--- src/rtl/dmem_arbiter.sv ---
// Round-robin arbiter between the CPU memory-stage port and the DMA/loader port
// for the single-ported DataMemory: grant, fixed-latency access, one-cycle ack.
module dmem_arbiter #(
  parameter int LAT = 1
) (
  input  logic        clk,
  input  logic        rst_n,
  input  logic        c_req,
  input  logic        c_we,
  input  logic [31:0] c_addr,
  input  logic [31:0] c_wdata,
  output logic        c_ack,
  output logic [31:0] c_rdata,
  output logic        c_stall,
  input  logic        d_req,
  input  logic        d_we,
  input  logic [31:0] d_addr,
  input  logic [31:0] d_wdata,
  output logic        d_ack,
  output logic [31:0] d_rdata,
  output logic        m_MW,
  output logic        m_MR,
  output logic [31:0] m_addr,
  output logic [31:0] m_wdata,
  input  logic [31:0] m_rdata,
  output logic        owner,
  output logic        busy
);

  localparam int CW = 2;

  typedef enum logic [1:0] {
    S_IDLE   = 2'd0,
    S_ACCESS = 2'd1,
    S_ACK    = 2'd2
  } state_t;

  state_t         state_q;
  logic           last_q;
  logic           gnt_q;
  logic           we_q;
  logic           mw_q;
  logic           mr_q;
  logic           c_ack_q;
  logic           d_ack_q;
  logic [CW-1:0]  cnt_q;
  logic [31:0]    addr_q;
  logic [31:0]    wdata_q;
  logic [31:0]    c_rdata_q;
  logic [31:0]    d_rdata_q;

  logic           any_req;
  logic           pick_d;
  logic           sel_we;
  logic [31:0]    sel_addr;
  logic [31:0]    sel_wdata;

  // On a tie the port that was not served last wins; last_q=1 means DMA.
  assign any_req   = c_req | d_req;
  assign pick_d    = d_req & (~c_req | ~last_q);
  assign sel_we    = pick_d ? d_we    : c_we;
  assign sel_addr  = pick_d ? d_addr  : c_addr;
  assign sel_wdata = pick_d ? d_wdata : c_wdata;

  always_ff @(posedge clk or negedge rst_n) begin
    if (!rst_n) begin
      state_q   <= S_IDLE;
      last_q    <= 1'b1;
      gnt_q     <= 1'b0;
      we_q      <= 1'b0;
      mw_q      <= 1'b0;
      mr_q      <= 1'b0;
      c_ack_q   <= 1'b0;
      d_ack_q   <= 1'b0;
      cnt_q     <= '0;
      addr_q    <= '0;
      wdata_q   <= '0;
      c_rdata_q <= '0;
      d_rdata_q <= '0;
    end else begin
      case (state_q)
        S_IDLE: begin
          if (any_req) begin
            state_q <= S_ACCESS;
            gnt_q   <= pick_d;
            last_q  <= pick_d;
            we_q    <= sel_we;
            addr_q  <= sel_addr;
            wdata_q <= sel_wdata;
            cnt_q   <= CW'(LAT - 1);
            mw_q    <= sel_we;
            mr_q    <= ~sel_we;
          end
        end
        S_ACCESS: begin
          // Writes take a single strobe cycle regardless of LAT.
          if (we_q || (cnt_q == '0)) begin
            state_q <= S_ACK;
            mw_q    <= 1'b0;
            mr_q    <= 1'b0;
            if (gnt_q) d_ack_q <= 1'b1;
            else       c_ack_q <= 1'b1;
            if (!we_q) begin
              if (gnt_q) d_rdata_q <= m_rdata;
              else       c_rdata_q <= m_rdata;
            end
          end else begin
            cnt_q <= cnt_q - CW'(1);
          end
        end
        S_ACK: begin
          state_q <= S_IDLE;
          c_ack_q <= 1'b0;
          d_ack_q <= 1'b0;
        end
        default: state_q <= S_IDLE;
      endcase
    end
  end

  assign m_MW    = mw_q;
  assign m_MR    = mr_q;
  assign m_addr  = addr_q;
  assign m_wdata = wdata_q;
  assign c_ack   = c_ack_q;
  assign d_ack   = d_ack_q;
  assign c_rdata = c_rdata_q;
  assign d_rdata = d_rdata_q;
  assign c_stall = c_req & ~c_ack_q;
  assign owner   = gnt_q;
  assign busy    = (state_q == S_ACCESS) || (state_q == S_ACK);

endmodule

--- config.mk ---
export PLATFORM = ihp-sg13g2
export DESIGN_NAME = dmem_arbiter
export DESIGN_NICKNAME = d
export VERILOG_FILES = /design/src/rtl/dmem_arbiter.sv
export SDC_FILE = /design/constraint.sdc
export NUM_CORES = 1
export LEC_CHECK = 0
export ABC_CLOCK_PERIOD_IN_PS = 1300
export BUFFER_PORTS_ARGS = -buffer_cell sg13g2_buf_2
export CORE_ASPECT_RATIO = 1.2
export CORE_MARGIN = 22
export CORE_UTILIZATION = 40
export CTS_BUF_LIST = sg13g2_buf_16
export CTS_CLUSTER_SIZE = 7
export DETAILED_ROUTE_END_ITERATION = 8
export PLACE_DENSITY = 0.78
export SYNTH_ARGS = -nofsm -noshare
export SYNTH_HDL_FRONTEND = slang
export SYNTH_SLANG_ARGS = --single-unit
--- constraint.sdc ---
create_clock -name clk -period 1.3 [get_ports clk]
set_clock_uncertainty 0.15 [all_clocks]
set_input_delay 0.26 -clock clk [delete_from_list [all_inputs] [get_ports clk]]
set_output_delay 0.26 -clock clk [all_outputs]
set_load 0.01 [all_outputs]
--- ihp-sg13g2_excerpts/config.mk ---
# Excerpt of ihp-sg13g2/config.mk
# The design's config.mk overrides what is set with ?=.
export DONT_USE_CELLS += \
sg13g2_lgcp_1 \
sg13g2_sighold \
sg13g2_slgcp_1 \
sg13g2_dfrbp_2
export CORE_MARGIN ?= 17.5
export PLACE_DENSITY ?= 0.65
export MIN_ROUTING_LAYER    ?= Metal2
export MAX_ROUTING_LAYER    ?= Metal5
--- ihp-sg13g2_excerpts/tech.lef ---
# Excerpt of ihp-sg13g2/lef/sg13g2_tech.lef
LAYER Metal2
  TYPE ROUTING ;
  DIRECTION VERTICAL ;
  PITCH 0.48 ;
  WIDTH 0.20 ;
END Metal2
LAYER Metal3
  TYPE ROUTING ;
  DIRECTION HORIZONTAL ;
  PITCH 0.42 ;
  WIDTH 0.20 ;
END Metal3
LAYER Metal4
  TYPE ROUTING ;
  DIRECTION VERTICAL ;
  PITCH 0.48 ;
  WIDTH 0.20 ;
END Metal4
LAYER Metal5
  TYPE ROUTING ;
  DIRECTION HORIZONTAL ;
  PITCH 0.42 ;
  WIDTH 0.20 ;
END Metal5
# Excerpt of ihp-sg13g2/lef/sg13g2_stdcell.lef
SITE CoreSite
  CLASS CORE ;
  SIZE 0.48 BY 3.78 ;
END CoreSite
--- ihp-sg13g2_excerpts/setRC.tcl ---
# Excerpt of ihp-sg13g2/setRC.tcl
# Resistance in kohm and capacitance in pF, per um of wire. Final timing uses extracted values instead.
set_layer_rc -layer Metal2 -resistance 2.53519E-03 -capacitance 1.69121E-04
set_layer_rc -layer Metal3 -resistance 1.54329E-03 -capacitance 1.82832E-04
set_layer_rc -layer Metal4 -resistance 6.31424E-04 -capacitance 1.66454E-04
set_layer_rc -layer Metal5 -resistance 6.84051E-04 -capacitance 8.57431E-05
set_wire_rc -signal -resistance 2.07259E-03 -capacitance 1.73072E-04
set_wire_rc -clock -resistance 2.48603E-03 -capacitance 1.44812E-04
--- ihp-sg13g2_excerpts/cells.lib ---
/* An excerpt, not the whole library; the values are those that the flow read. It holds, for a
   selection of cell families, the type with the most total area after synthesis (run 1). Some cells
   of the worst setup path after synthesis (run 1) are included. Delay tables are given for some
   arcs of that path. Of an arc's conditions, only those that set its delay on the path are kept.
   The other tables are samples, cut to their first index points. Everything else is left out. */
/* ihp-sg13g2/lib/sg13g2_stdcell_typ_1p20V_25C.lib */
library (sg13g2_stdcell_typ_1p20V_25C) {
  delay_model : table_lookup;
  capacitive_load_unit (1,pf);
  leakage_power_unit : "1pW";
  time_unit : "1ns";
  voltage_unit : "1V";
  input_threshold_pct_fall : 50;
  input_threshold_pct_rise : 50;
  nom_temperature : 25;
  nom_voltage : 1.2;
  output_threshold_pct_fall : 50;
  output_threshold_pct_rise : 50;
  slew_lower_threshold_pct_fall : 20;
  slew_lower_threshold_pct_rise : 20;
  slew_upper_threshold_pct_fall : 80;
  slew_upper_threshold_pct_rise : 80;
  operating_conditions (sg13g2_stdcell_typ_1p20V_25C) {
    process : 1;
    temperature : 25;
    voltage : 1.2;
  }
  power_lut_template (POWER_7x7ds1) {
    variable_1 : input_transition_time;
    variable_2 : total_output_net_capacitance;
  }
  lu_table_template (TIMING_DELAY_7x7ds1) {
    variable_1 : input_net_transition;
    variable_2 : total_output_net_capacitance;
  }
  power_lut_template (passive_POWER_7x1ds1) {
    variable_1 : input_transition_time;
  }
  cell (sg13g2_a22oi_1) {
    area : 10.8486;
    cell_leakage_power : 138.865;
    pin (Y) {
      direction : "output";
      function : "!((A1*A2)+(B1*B2))";
      max_capacitance : 0.3;
    }
    pin (A1) {
      direction : "input";
      capacitance : 0.00310361;
    }
    pin (A2) {
      direction : "input";
      capacitance : 0.00309569;
    }
    pin (B1) {
      direction : "input";
      capacitance : 0.00303787;
    }
    pin (B2) {
      direction : "input";
      capacitance : 0.00301539;
    }
  }
  cell (sg13g2_buf_8) {
    area : 23.5872;
    pin (X) {
      direction : "output";
      function : "A";
      max_capacitance : 2.4;
      timing () {
        related_pin : "A";
        timing_sense : positive_unate;
        timing_type : combinational;
        cell_rise (TIMING_DELAY_7x7ds1) {
          index_1 ("0.0186, 0.0966, 0.174, 0.3294, 0.6408, 1.263, 2.5074");
          index_2 ("0.001, 0.1872, 0.312, 0.5184, 0.864, 1.44, 2.4");
          values ( \
            "0.0558704, 0.128711, 0.172578, 0.244419, 0.365035, 0.565099, 0.898737", \
            "0.0936785, 0.167695, 0.211413, 0.283443, 0.403843, 0.604508, 0.938082", \
            "0.118276, 0.194256, 0.23788, 0.309986, 0.430223, 0.630608, 0.964049", \
            "0.153844, 0.234287, 0.277558, 0.348997, 0.468887, 0.668695, 1.00243", \
            "0.202884, 0.292883, 0.335451, 0.406911, 0.526009, 0.725633, 1.05896", \
            "0.269509, 0.377137, 0.419155, 0.489546, 0.608051, 0.806617, 1.13888", \
            "0.359444, 0.487487, 0.536873, 0.606497, 0.725066, 0.923544, 1.25452" \
          );
        }
      }
    }
    pin (A) {
      direction : "input";
      capacitance : 0.00856578;
    }
  }
  cell (sg13g2_dfrbpq_1) {
    area : 48.9888;
    cell_leakage_power : 510.516;
    pin (Q) {
      direction : "output";
      function : "IQ";
      max_capacitance : 0.3;
    }
    pin (CLK) {
      direction : "input";
      capacitance : 0.00276968;
      internal_power () {
        rise_power (passive_POWER_7x1ds1) {
          index_1 ("0.0186, 0.0966");
          values ( \
            "0.0110468, 0.0106605" \
          );
        }
      }
    }
    pin (D) {
      direction : "input";
      capacitance : 0.00141962;
    }
    pin (RESET_B) {
      direction : "input";
      capacitance : 0.00508666;
    }
    ff (IQ,IQN) {
      clear : "RESET_B'";
      clocked_on : "CLK";
      next_state : "D";
    }
  }
  cell (sg13g2_inv_1) {
    area : 5.4432;
    cell_leakage_power : 63.0032;
    pin (Y) {
      direction : "output";
      function : "!(A)";
      max_capacitance : 0.3;
    }
    pin (A) {
      direction : "input";
      capacitance : 0.00286745;
    }
  }
  cell (sg13g2_mux2_1) {
    area : 18.144;
    cell_leakage_power : 246.339;
    pin (X) {
      direction : "output";
      function : "(!S*A0)+(S*A1)";
      max_capacitance : 0.3;
      timing () {
        related_pin : "S";
        timing_sense : negative_unate;
        timing_type : combinational;
        when : "(A0 * !A1)";
        cell_fall (TIMING_DELAY_7x7ds1) {
          index_1 ("0.0186, 0.0966, 0.174, 0.3294, 0.6408, 1.263, 2.5074");
          index_2 ("0.001, 0.0234, 0.039, 0.0648, 0.108, 0.18, 0.3");
          values ( \
            "0.138607, 0.204684, 0.240811, 0.299048, 0.395457, 0.555442, 0.821987", \
            "0.171992, 0.237997, 0.274246, 0.332492, 0.428918, 0.58914, 0.855724", \
            "0.193266, 0.259153, 0.295551, 0.353757, 0.450214, 0.610351, 0.876965", \
            "0.223782, 0.289763, 0.326061, 0.384371, 0.480781, 0.640974, 0.90745", \
            "0.268417, 0.334422, 0.370815, 0.429111, 0.525507, 0.685743, 0.952196", \
            "0.330238, 0.396961, 0.433315, 0.491585, 0.588106, 0.748273, 1.01484", \
            "0.412935, 0.481315, 0.517845, 0.576458, 0.672935, 0.833431, 1.0999" \
          );
        }
      }
      internal_power () {
        related_pin : "S";
        rise_power (POWER_7x7ds1) {
          index_1 ("0.0186, 0.0966");
          index_2 ("0.001, 0.0234");
          values ( \
            "0.00907677, 0.00945737", \
            "0.00898543, 0.00934673" \
          );
        }
      }
    }
    pin (A0) {
      direction : "input";
      capacitance : 0.00278055;
    }
    pin (A1) {
      direction : "input";
      capacitance : 0.00288461;
    }
    pin (S) {
      direction : "input";
      capacitance : 0.00505031;
    }
  }
  cell (sg13g2_nor2b_2) {
    area : 12.7008;
    pin (Y) {
      direction : "output";
      function : "!(A+!B_N)";
      max_capacitance : 0.6;
      timing () {
        related_pin : "B_N";
        timing_sense : positive_unate;
        timing_type : combinational;
        cell_rise (TIMING_DELAY_7x7ds1) {
          index_1 ("0.0186, 0.0966, 0.174, 0.3294, 0.6408, 1.263, 2.5074");
          index_2 ("0.001, 0.0468, 0.078, 0.1296, 0.216, 0.36, 0.6");
          values ( \
            "0.0785573, 0.213982, 0.30378, 0.452294, 0.700361, 1.11411, 1.80351", \
            "0.116584, 0.252127, 0.34221, 0.490906, 0.739416, 1.15316, 1.84362", \
            "0.14183, 0.278166, 0.368214, 0.51686, 0.765546, 1.17908, 1.86885", \
            "0.178896, 0.316831, 0.406917, 0.555457, 0.803968, 1.21797, 1.90772", \
            "0.230183, 0.372619, 0.462722, 0.611102, 0.859727, 1.27363, 1.96328", \
            "0.299348, 0.451771, 0.541562, 0.690273, 0.938432, 1.35275, 2.04218", \
            "0.39223, 0.563752, 0.653312, 0.801278, 1.05065, 1.46385, 2.15312" \
          );
        }
      }
    }
    pin (A) {
      direction : "input";
      capacitance : 0.00567165;
    }
    pin (B_N) {
      direction : "input";
      capacitance : 0.00268047;
    }
  }
  cell (sg13g2_o21ai_1) {
    area : 9.072;
    cell_leakage_power : 126.64;
    pin (Y) {
      direction : "output";
      function : "!((A1+A2)*B1)";
      max_capacitance : 0.3;
    }
    pin (A1) {
      direction : "input";
      capacitance : 0.00337155;
    }
    pin (A2) {
      direction : "input";
      capacitance : 0.0033406;
    }
    pin (B1) {
      direction : "input";
      capacitance : 0.00320963;
    }
  }
}
# [Cells and area after synthesis (run 1), for the excerpt's cell types]
[synth_cell_usage] cell_type="dfrbpq_1" count=139 area_um2=6809.4
[synth_cell_usage] cell_type="mux2_1" count=64 area_um2=1161.2
[synth_cell_usage] cell_type="a22oi_1" count=65 area_um2=705.2
[synth_cell_usage] cell_type="o21ai_1" count=72 area_um2=653.2
[synth_cell_usage] cell_type="inv_1" count=68 area_um2=370.1
[synth_cell_usage] cell_type="buf_8" count=3 area_um2=70.8
[synth_cell_usage] cell_type="nor2b_2" count=1 area_um2=12.7
[synth_cell_usage] cell_type="other types (14)" count=56 area_um2=469.9
[synth_cell_usage] cell_type="all cells" count=468 area_um2=10252.5

# [Slew, load and delay along the worst setup path after synthesis (run 1)]
# OpenSTA, ideal clock, no wires.
[synth_path_start] path_kind="register to register" launch_clock_arrival_ns=0.0000
[synth_path_arcs] cell_type="dfrbpq_1" pins="CLK->Q" edge_in_out="rise->rise" in_slew_ns=0.0000 fanout=4 load_pF=0.0111 arc_delay_ns=0.1768
[synth_path_arcs] cell_type="nor2b_2" pins="B_N->Y" edge_in_out="rise->rise" in_slew_ns=0.0560 fanout=3 load_pF=0.0124 arc_delay_ns=0.1305
[synth_path_arcs] cell_type="nand2_2" pins="B->Y" edge_in_out="rise->fall" in_slew_ns=0.0750 fanout=5 load_pF=0.0179 arc_delay_ns=0.0911
[synth_path_arcs] cell_type="nor4_2" pins="D->Y" edge_in_out="fall->rise" in_slew_ns=0.0688 fanout=5 load_pF=0.0363 arc_delay_ns=0.2927
[synth_path_arcs] cell_type="buf_8" pins="A->X" edge_in_out="rise->rise" in_slew_ns=0.3607 fanout=10 load_pF=0.0510 arc_delay_ns=0.1806
[synth_path_arcs] cell_type="mux2_1" pins="S->X" edge_in_out="rise->fall" in_slew_ns=0.0522 fanout=1 load_pF=0.0014 arc_delay_ns=0.1543
[synth_path_end] arrival_time_ns=1.0260 required_ns=1.0282 slack_ns=0.0022

==> run metrics, run 1 <==
failing checks fanout limit; Post-Synthesis Cells 468; Mapped Area 0.0103 mm^2; Fill cells 1077; Worst Path Max Fanout 4; worst skew pair latency 0.28 ns; Post-synth top flop dfrbpq_1; pre-CTS WS -0.0925 ns; Row Count 46; Ys Warns 1; total power 21.9 mW; Metal3 usage 15.7%; CTS Buffer Depth 3; global route overflow 0; worst setup path start state_q[0]; RSZ-0062 raised after global routing no; Detailed Place HPWL 23100 um; RR Startpoint state_q[0]; #FFs+latches synth 139; VDD IR max 45800 uV; vias in the first global route 5570; most frequent cells in the layout buf_2 (320), dfrbpq_1 (138), inv_1 (79); Metal2 Track Usage GR 23.4%; max-fanout violation count 1; most common cell after layout, fill and taps aside buf_2; H-tree Lvls 5; Hold Path Class in -> reg; setup ws final 0.0710 ns; minimum clock period 1.23 ns; via/cell ratio 5.68; Area Overhead vs Synth 62.2%; Seq/Total Area, Yosys 66.4%; P per Cell Area 1320 mW/mm^2; iteration count of the initial detailed-routing pass 5; Setup violations, final 0; PortBufs 300; io pins 301; worst setup path category reg -> out; Syn Area/Cell 21.9 um^2; CP peak stage delay 0.21 ns; routing usage on Metal4 0.540%; drt wl/cell 33.1 um; clk root buf buf_16; Slew @ Worst Pin 0.234 ns; Final Cell Area 0.0166 mm^2; DRC viols 0; Diodes inserted 0; clock tree from TritonCTS built; Final Max Slew Viols 0; CTS clk-pin slew, worst paths 0.02 ns; vias 5261; final hold slack 0.0189 ns; Tapcells 0; CTS buffer count 49; cell taking the most area after synthesis dfrbpq_1; Worst Setup End Kind output pin; clk sinks 139; Initial Utilization 40.4%; Crit path max-delay family simple AND/OR/NAND/NOR gates; Final period util 94.5%; r2r endpoint d_rdata[20]; CP endpoint busy; global-route wire length before repair 44200 um; core area 0.0254 mm^2; status complete, but fails checks; Iteration-0 DRC Markers 310; largest net degree at the start of global routing 17; Worst path depth 3; syn nets 634; die span in y 219 um; Global Route Usage Sum 9.68%; Worst Path Required 0.89 ns; area of the die 0.0417 mm^2; share of cells above drive strength 1 43.0%; Max Clk Rate 814 MHz; CP cell instances nand2b_1 > nand2_1 > buf_2; Rel. slew slack 90.7%; Static Leak 739 nW; Hold Fails Final Rpt 0; element type at the critical path start register; initial antenna violation count 0; RD Place Congestion 0.626; WP data arrival 0.82 ns; gr busiest metal Metal2; Die X 190 um; largest cells by area after synthesis dfrbpq_1 (66%), mux2_1 (11%), a22oi_1 (6.9%); Max Cap Viol 0; # nets final 1083; library cells used by synthesis 21; critical path's slowest cell dfrbpq_1; post-synth top area share 66.4%; R2R Setup Slk 0.09 ns; Routed Antenna Nets 0; routed wire length 30700 um; area post-placement 0.0136 mm^2; Worst Path Buf+Inv 1; R2R depth 5
==> cells by family after synthesis <==
logic type / synth area share [%]
compound gates: 13.5
simple gates: 2.53
buf+inv: 6.26
flops: 66.4
mux: 11.3
==> repair_timing <==
| item | 4_1_cts | 5_1_grt |
|---|---|---|
| pin swaps | 1 | 1 |
| cloned | 0 | 0 |
| endpoints found under the setup margin | 1 | 69 |
| endpoints found under the hold margin | 40 | 1 |
| setup buffers | 0 | 3 |
| gates resized for setup | 0 | 9 |
| hold buffers | 40 | 1 |
==> worst reg2reg max path: cells and delay by family (launching register included) <==
| family | cells | stage delay [ns] |
|---|---|---|
| and+or+nand+nor | 2 | 0.28 |
| buffers and inverters | 2 | 0.28 |
| DFF | 1 | 0.21 |
| muxes | 1 | 0.17 |
==> synthesized netlist by cell type (2+ instances only) <==
cell type	instances
o21ai_1	72
buf_8	3
nand2_1	6
nand4_1	2
mux2_1	64
nand2b_1	6
buf_2	3
inv_1	68
nand3_1	3
nor2b_1	2
nor2_1	5
a22oi_1	65
dfrbpq_1	139
buf_1	23
==> flip-flops by register name (all words and copies together), names as in the netlist <==
register  count
state_q       2
c_rdata      32
owner         1
c_ack         1
cnt_q         2
d_ack         1
we_q          1
last_q        1
d_rdata      32
m_MW          1
m_addr       32
m_MR          1
m_wdata      32
==> cell type report <==
cell class | instances | area [um^2] | area share, %
timing repair buffer | 427 | 4360 | 26.2
multi-input combinational | 231 | 2810 | 16.9
clock buffer | 49 | 2220 | 13.4
sequential | 139 | 6810 | 40.9
inverter | 69 | 377 | 2.27
clock inverter | 11 | 59.9 | 0.360
==> per-layer routing <==
metal   wire [um]  part of all wire, %  vias to the layer above
Metal3      14100                   46                      153
Metal1          -                    -                     2657
Metal4       1350                  4.4                        0
Metal5          0                    0                        -
Metal2      15200                   49                     2451
==> stage by stage <==
stage	util [%]	instances	TNS, ns
after global routing	65.6	926	0
after detailed placement	53.7	822	-0.773
after CTS	65.3	922	0
final	65.6	926	0
after global placement	53.6	819	0
after floorplan	-	468	0
==> worst min path at each step <==
| stage | start | to | slack, ns | cells after the start |
|---|---|---|---|---|
| global route | d_addr[29] | m_addr[29] | 0.003 | 3 |
| finish | d_wdata[21] | m_wdata[21] | 0.02 | 3 |
| global placement | d_ack | d_ack | 0.12 | 2 |
| floorplan | d_ack | d_ack | 0.14 | 2 |
| CTS | d_addr[25] | m_addr[25] | 0.00009 | 3 |
| detailed placement | d_ack | d_ack | 0.13 | 2 |
==> report_power, final <==
group	switching, mW	internal [mW]
Combinational	2.53	2.59
Sequential	0.767	8.67
Clock	1.85	5.48
Total	5.15	16.7
Power figures use the tool's default switching activity.
==> run 2, diff against run 1 <==
- ABC_CLOCK_PERIOD_IN_PS: 1300 -> 1460
- PLACE_DENSITY: 0.78 -> 0.75
- clock period: 1.3 -> 1.46 ns (I/O delays scaled with it)
==> run metrics, run 2 (synthesis results as in run 1) <==
WP data arrival 1.31 ns; failing checks fanout limit; Row Count 46; CTS clk-pin slew, worst paths 0.02 ns; Routed Antenna Nets 0; PortBufs 300; Diodes inserted 0; P per Cell Area 1220 mW/mm^2; Worst Setup End Kind register; Internal 14.7 mW; VDD IR max 15000 uV; Rel. slew slack 90.3%; RSZ-0062 raised after global routing no; R2R depth 6; worst setup path category reg -> reg; vias 4968; via/cell ratio 5.68; Tapcells 0; Final period util 90.7%; pre-CTS WS 0.0980 ns; Setup TNS Final 0 ns; Sw Pwr 4.51 mW; RD Place Congestion 0.636; core area 0.0254 mm^2; Max Cap Viol 0; most common cell after layout, fill and taps aside buf_2; io pins 301; net switching fraction of the power 23.4%; Hold Fails Final Rpt 0; Fill cells 1212; DRC viols 0; Max Clk Rate 756 MHz; global-route wire length before repair 41700 um; Hold Path Class in -> reg; Final Max Slew Viols 0; area of the die 0.0417 mm^2; Gate power share 22.4%; Iteration-0 DRC Markers 307; vias in the first global route 5184; Global Route Usage Sum 9.20%; max-fanout violation count 1; Setup Buffers After CTS 0; sequential share of power 43.6%; worst skew pair latency 0.28 ns; # nets final 1031; element type at the critical path start register; initial antenna violation count 0; Initial Utilization 40.4%; clock share of power 33.9%; die span in y 219 um; minimum clock period 1.32 ns; area post-placement 0.0134 mm^2; largest net degree at the start of global routing 17; Slew @ Worst Pin 0.243 ns; Die X 190 um; setup ws final 0.136 ns; final hold slack 0.0357 ns; Worst Hold Depth 3; global route overflow 0; total power 19.3 mW; CTS buffer count 49; Area Overhead vs Synth 53.3%; H-tree Lvls 5; clock tree from TritonCTS built; status complete, but fails checks; Setup violations, final 0; iteration count of the initial detailed-routing pass 4; Detailed Place HPWL 23200 um; clk sinks 139; most frequent cells in the layout buf_2 (317), dfrbpq_1 (139), inv_1 (79); post_cts resized 0; Static Leak 762 nW; drt wl/cell 33.4 um; Worst Path Max Fanout 7; clk root buf buf_16; CTS Buffer Depth 3; routed wire length 29100 um; cts hold-fix bufs 0; Worst Path Required 1.45 ns; share of cells above drive strength 1 43.6%; Final Cell Area 0.0157 mm^2
==> run 2: final cells by class <==
class                           count  area, um^2  share of cell area, %
Inverter                           69         377                   2.40
Clock buffer                       49        2220                   14.1
Sequential cell                   139        6810                   43.3
Timing Repair Buffer              375        3450                   21.9
Clock inverter                     11        59.9                  0.381
Multi-Input combinational cell    231        2800                   17.8
==> run 2: power by group through the flow <==
stage / sequential (mW) / combinational, mW / clock (mW)
6_report: 8.40 / 4.32 / 6.54
5_1_grt: 8.56 / 4.68 / 6.78
4_1_cts: 8.41 / 4.35 / 6.58
3_5_place_dp: 8.40 / 4.33 / 0
3_3_place_gp: 8.38 / 4.22 / 0
2_1_floorplan: 8.61 / 1.66 / 0
==> run 2: worst max-delay path: stages, from the launching register on <==
cell and delay, ns:
dfrbpq_1 0.20, nor2_1 0.15, nand3_1 0.17, buf_4 0.14, buf_1 0.12, buf_2 0.14
o21ai_1 0.12
==> run 2: metal layers <==
metal	part of all wire, %	wire length, um	track usage (%)
Metal3	45	13300	14.5
Metal4	2.9	835	0.0864
Metal5	0	0	0
Metal2	52	15100	23.2
==> run 2: worst paths after layout <==
check | start | to | slack [ns]
setup / recovery | state_q[1] | m_wdata[29] | 0.14
hold / removal | d_addr[5] | m_addr[5] | 0.04
setup reg to reg | state_q[1] | m_wdata[29] | 0.14
hold reg to reg | d_ack | d_ack | 0.15
max in group asynchronous | rst_n | m_wdata[10] | 0.60
min in group asynchronous | rst_n | d_rdata[16] | 0.20
==> run 2: per-stage QoR <==
step / util, % / std cells
finish: 62.0 / 874
global route: 62.0 / 874
CTS: 62.0 / 874
detailed placement: 53.0 / 814
global placement: 53.0 / 814
floorplan: - / 468
==> run 3, diff against run 2 <==
- HOLD_SLACK_MARGIN: not set -> 0.02
- PLACE_DENSITY: 0.75 -> 0.71
==> run metrics, run 3 (synthesis results as in run 1) <==
Initial Utilization 40.4%; Worst Path Max Fanout 8; H-tree Lvls 5; CP peak stage delay 0.21 ns; area post-placement 0.0134 mm^2; VDD IR max 13800 uV; io pins 301; beginning of the worst hold path d_addr[21]; Rel. slew slack 90.7%; element type at the critical path start register; Diodes inserted 0; RD Place Congestion 0.644; Hold Path Class in -> reg; Static Leak 753 nW; CP cell instances nor2_1 > buf_1 > nand2b_1 > buf_8 > buf_2 > buf_1 > a22oi_1 > o21ai_1; CTS clk-pin slew, worst paths 0.02 ns; most frequent cells in the layout buf_2 (316), dfrbpq_1 (139), inv_1 (79); Global Route Usage Sum 9.42%; Hold Fails Final Rpt 0; vias 5224; Area Overhead vs Synth 57.8%; clk sinks 139; RR Startpoint state_q[1]; critical path's slowest cell dfrbpq_1; CTS buffer count 49; minimum clock period 1.37 ns; Row Count 46; R2R depth 8; # nets final 1065; Iteration-0 DRC Markers 283; status complete, but fails checks; iteration count of the initial detailed-routing pass 4; routed wire length 29900 um; clk root buf buf_16; Die X 190 um; largest net degree at the start of global routing 17; Tapcells 0; most common cell after layout, fill and taps aside buf_2; WP data arrival 1.38 ns; post_cts resized 0; Max Clk Rate 731 MHz; Routed Antenna Nets 0; Slew @ Worst Pin 0.233 ns; Final Max Slew Viols 0; final std cells w/o fill 908; P per Cell Area 1190 mW/mm^2; core area 0.0254 mm^2; Setup violations, final 0; worst setup path start state_q[1]; Worst Path Required 1.47 ns; most used cell, CP buf_1; area of the die 0.0417 mm^2; final hold slack 0.0457 ns; RSZ-0062 raised after global routing no; Sequential Area 0.00681 mm^2; failing checks fanout limit; PortBufs 300; max-fanout violation count 1; drt wl/cell 33.0 um; DRC viols 0; initial antenna violation count 0; Fill cells 1132; global route overflow 0; Detailed Place HPWL 23600 um; Worst Setup End Kind register; Worst Hold Depth 3; die span in y 219 um; Max Cap Viol 0; worst setup path category reg -> reg; share of cells above drive strength 1 41.3%; area of the multi-input gates 0.00280 mm^2; global-route wire length before repair 43400 um; via/cell ratio 5.75; Placed Cells incl. Taps 816; worst skew pair latency 0.28 ns; CTS Buffer Depth 3; vias in the first global route 5451; clock tree from TritonCTS built; Final Cell Area 0.0162 mm^2; Final period util 93.6%
run 3: final cells by class:
| class | instances | share of cell area, % |
|---|---|---|
| Sequential cell | 139 | 42.1 |
| Timing Repair Buffer | 409 | 24.2 |
| Multi-Input combinational cell | 231 | 17.3 |
| Clock buffer | 49 | 13.7 |
| Inverter | 69 | 2.33 |
| Clock inverter | 11 | 0.370 |
run 3: final timing paths:
kind | slack [ns] | to
worst max-delay path | 0.09 | m_addr[1]
worst min-delay path | 0.05 | m_addr[21]
worst max register to register | 0.09 | m_addr[1]
worst min register to register | 0.15 | d_ack
max in group asynchronous | 0.50 | c_ack
min in group asynchronous | 0.27 | m_addr[0]
run 3: power breakdown:
part | internal [mW] | switching, mW | total (mW)
logic | 2.18 | 2.18 | 4.36
registers | 7.72 | 0.698 | 8.42
clock network | 4.87 | 1.62 | 6.50
run 3: stage by stage:
step | setup slack, ns | power, mW | setup TNS, ns | utilization, %
6_report | 0.0929 | 19.3 | 0 | 63.8
5_1_grt | 0.00414 | 20.1 | 0 | 63.8
4_1_cts | 0.0900 | 19.3 | 0 | 62.2
3_5_place_dp | -0.0103 | 12.7 | -0.0103 | 52.7
3_3_place_gp | 0.114 | 12.6 | 0 | 52.6
2_1_floorplan | 0.162 | 10.3 | 0 | -
run 3: routing by layer:
metal   part of all wire, %  routed length, um  vias to the layer above  GRT usage [%]
Metal1                    -                  -                     2621              -
Metal2                   51              15400                     2447           23.0
Metal3                   45              13600                      156           15.2
Metal4                  3.3                995                        0          0.389
Metal5                    0                  0                        -              0
run 3: critical path: cells and delay by family (launching register included):
| kind | cells | cell delay [ns] |
|---|---|---|
| flops | 1 | 0.21 |
| compound gates | 2 | 0.19 |
| buf+inv | 4 | 0.46 |
| simple gates | 2 | 0.24 |
run 3: repair_timing:
action | CTS | global route
endpoints found under the hold margin | 8 | 23
setup buffers | 0 | 0
hold buffers | 8 | 24
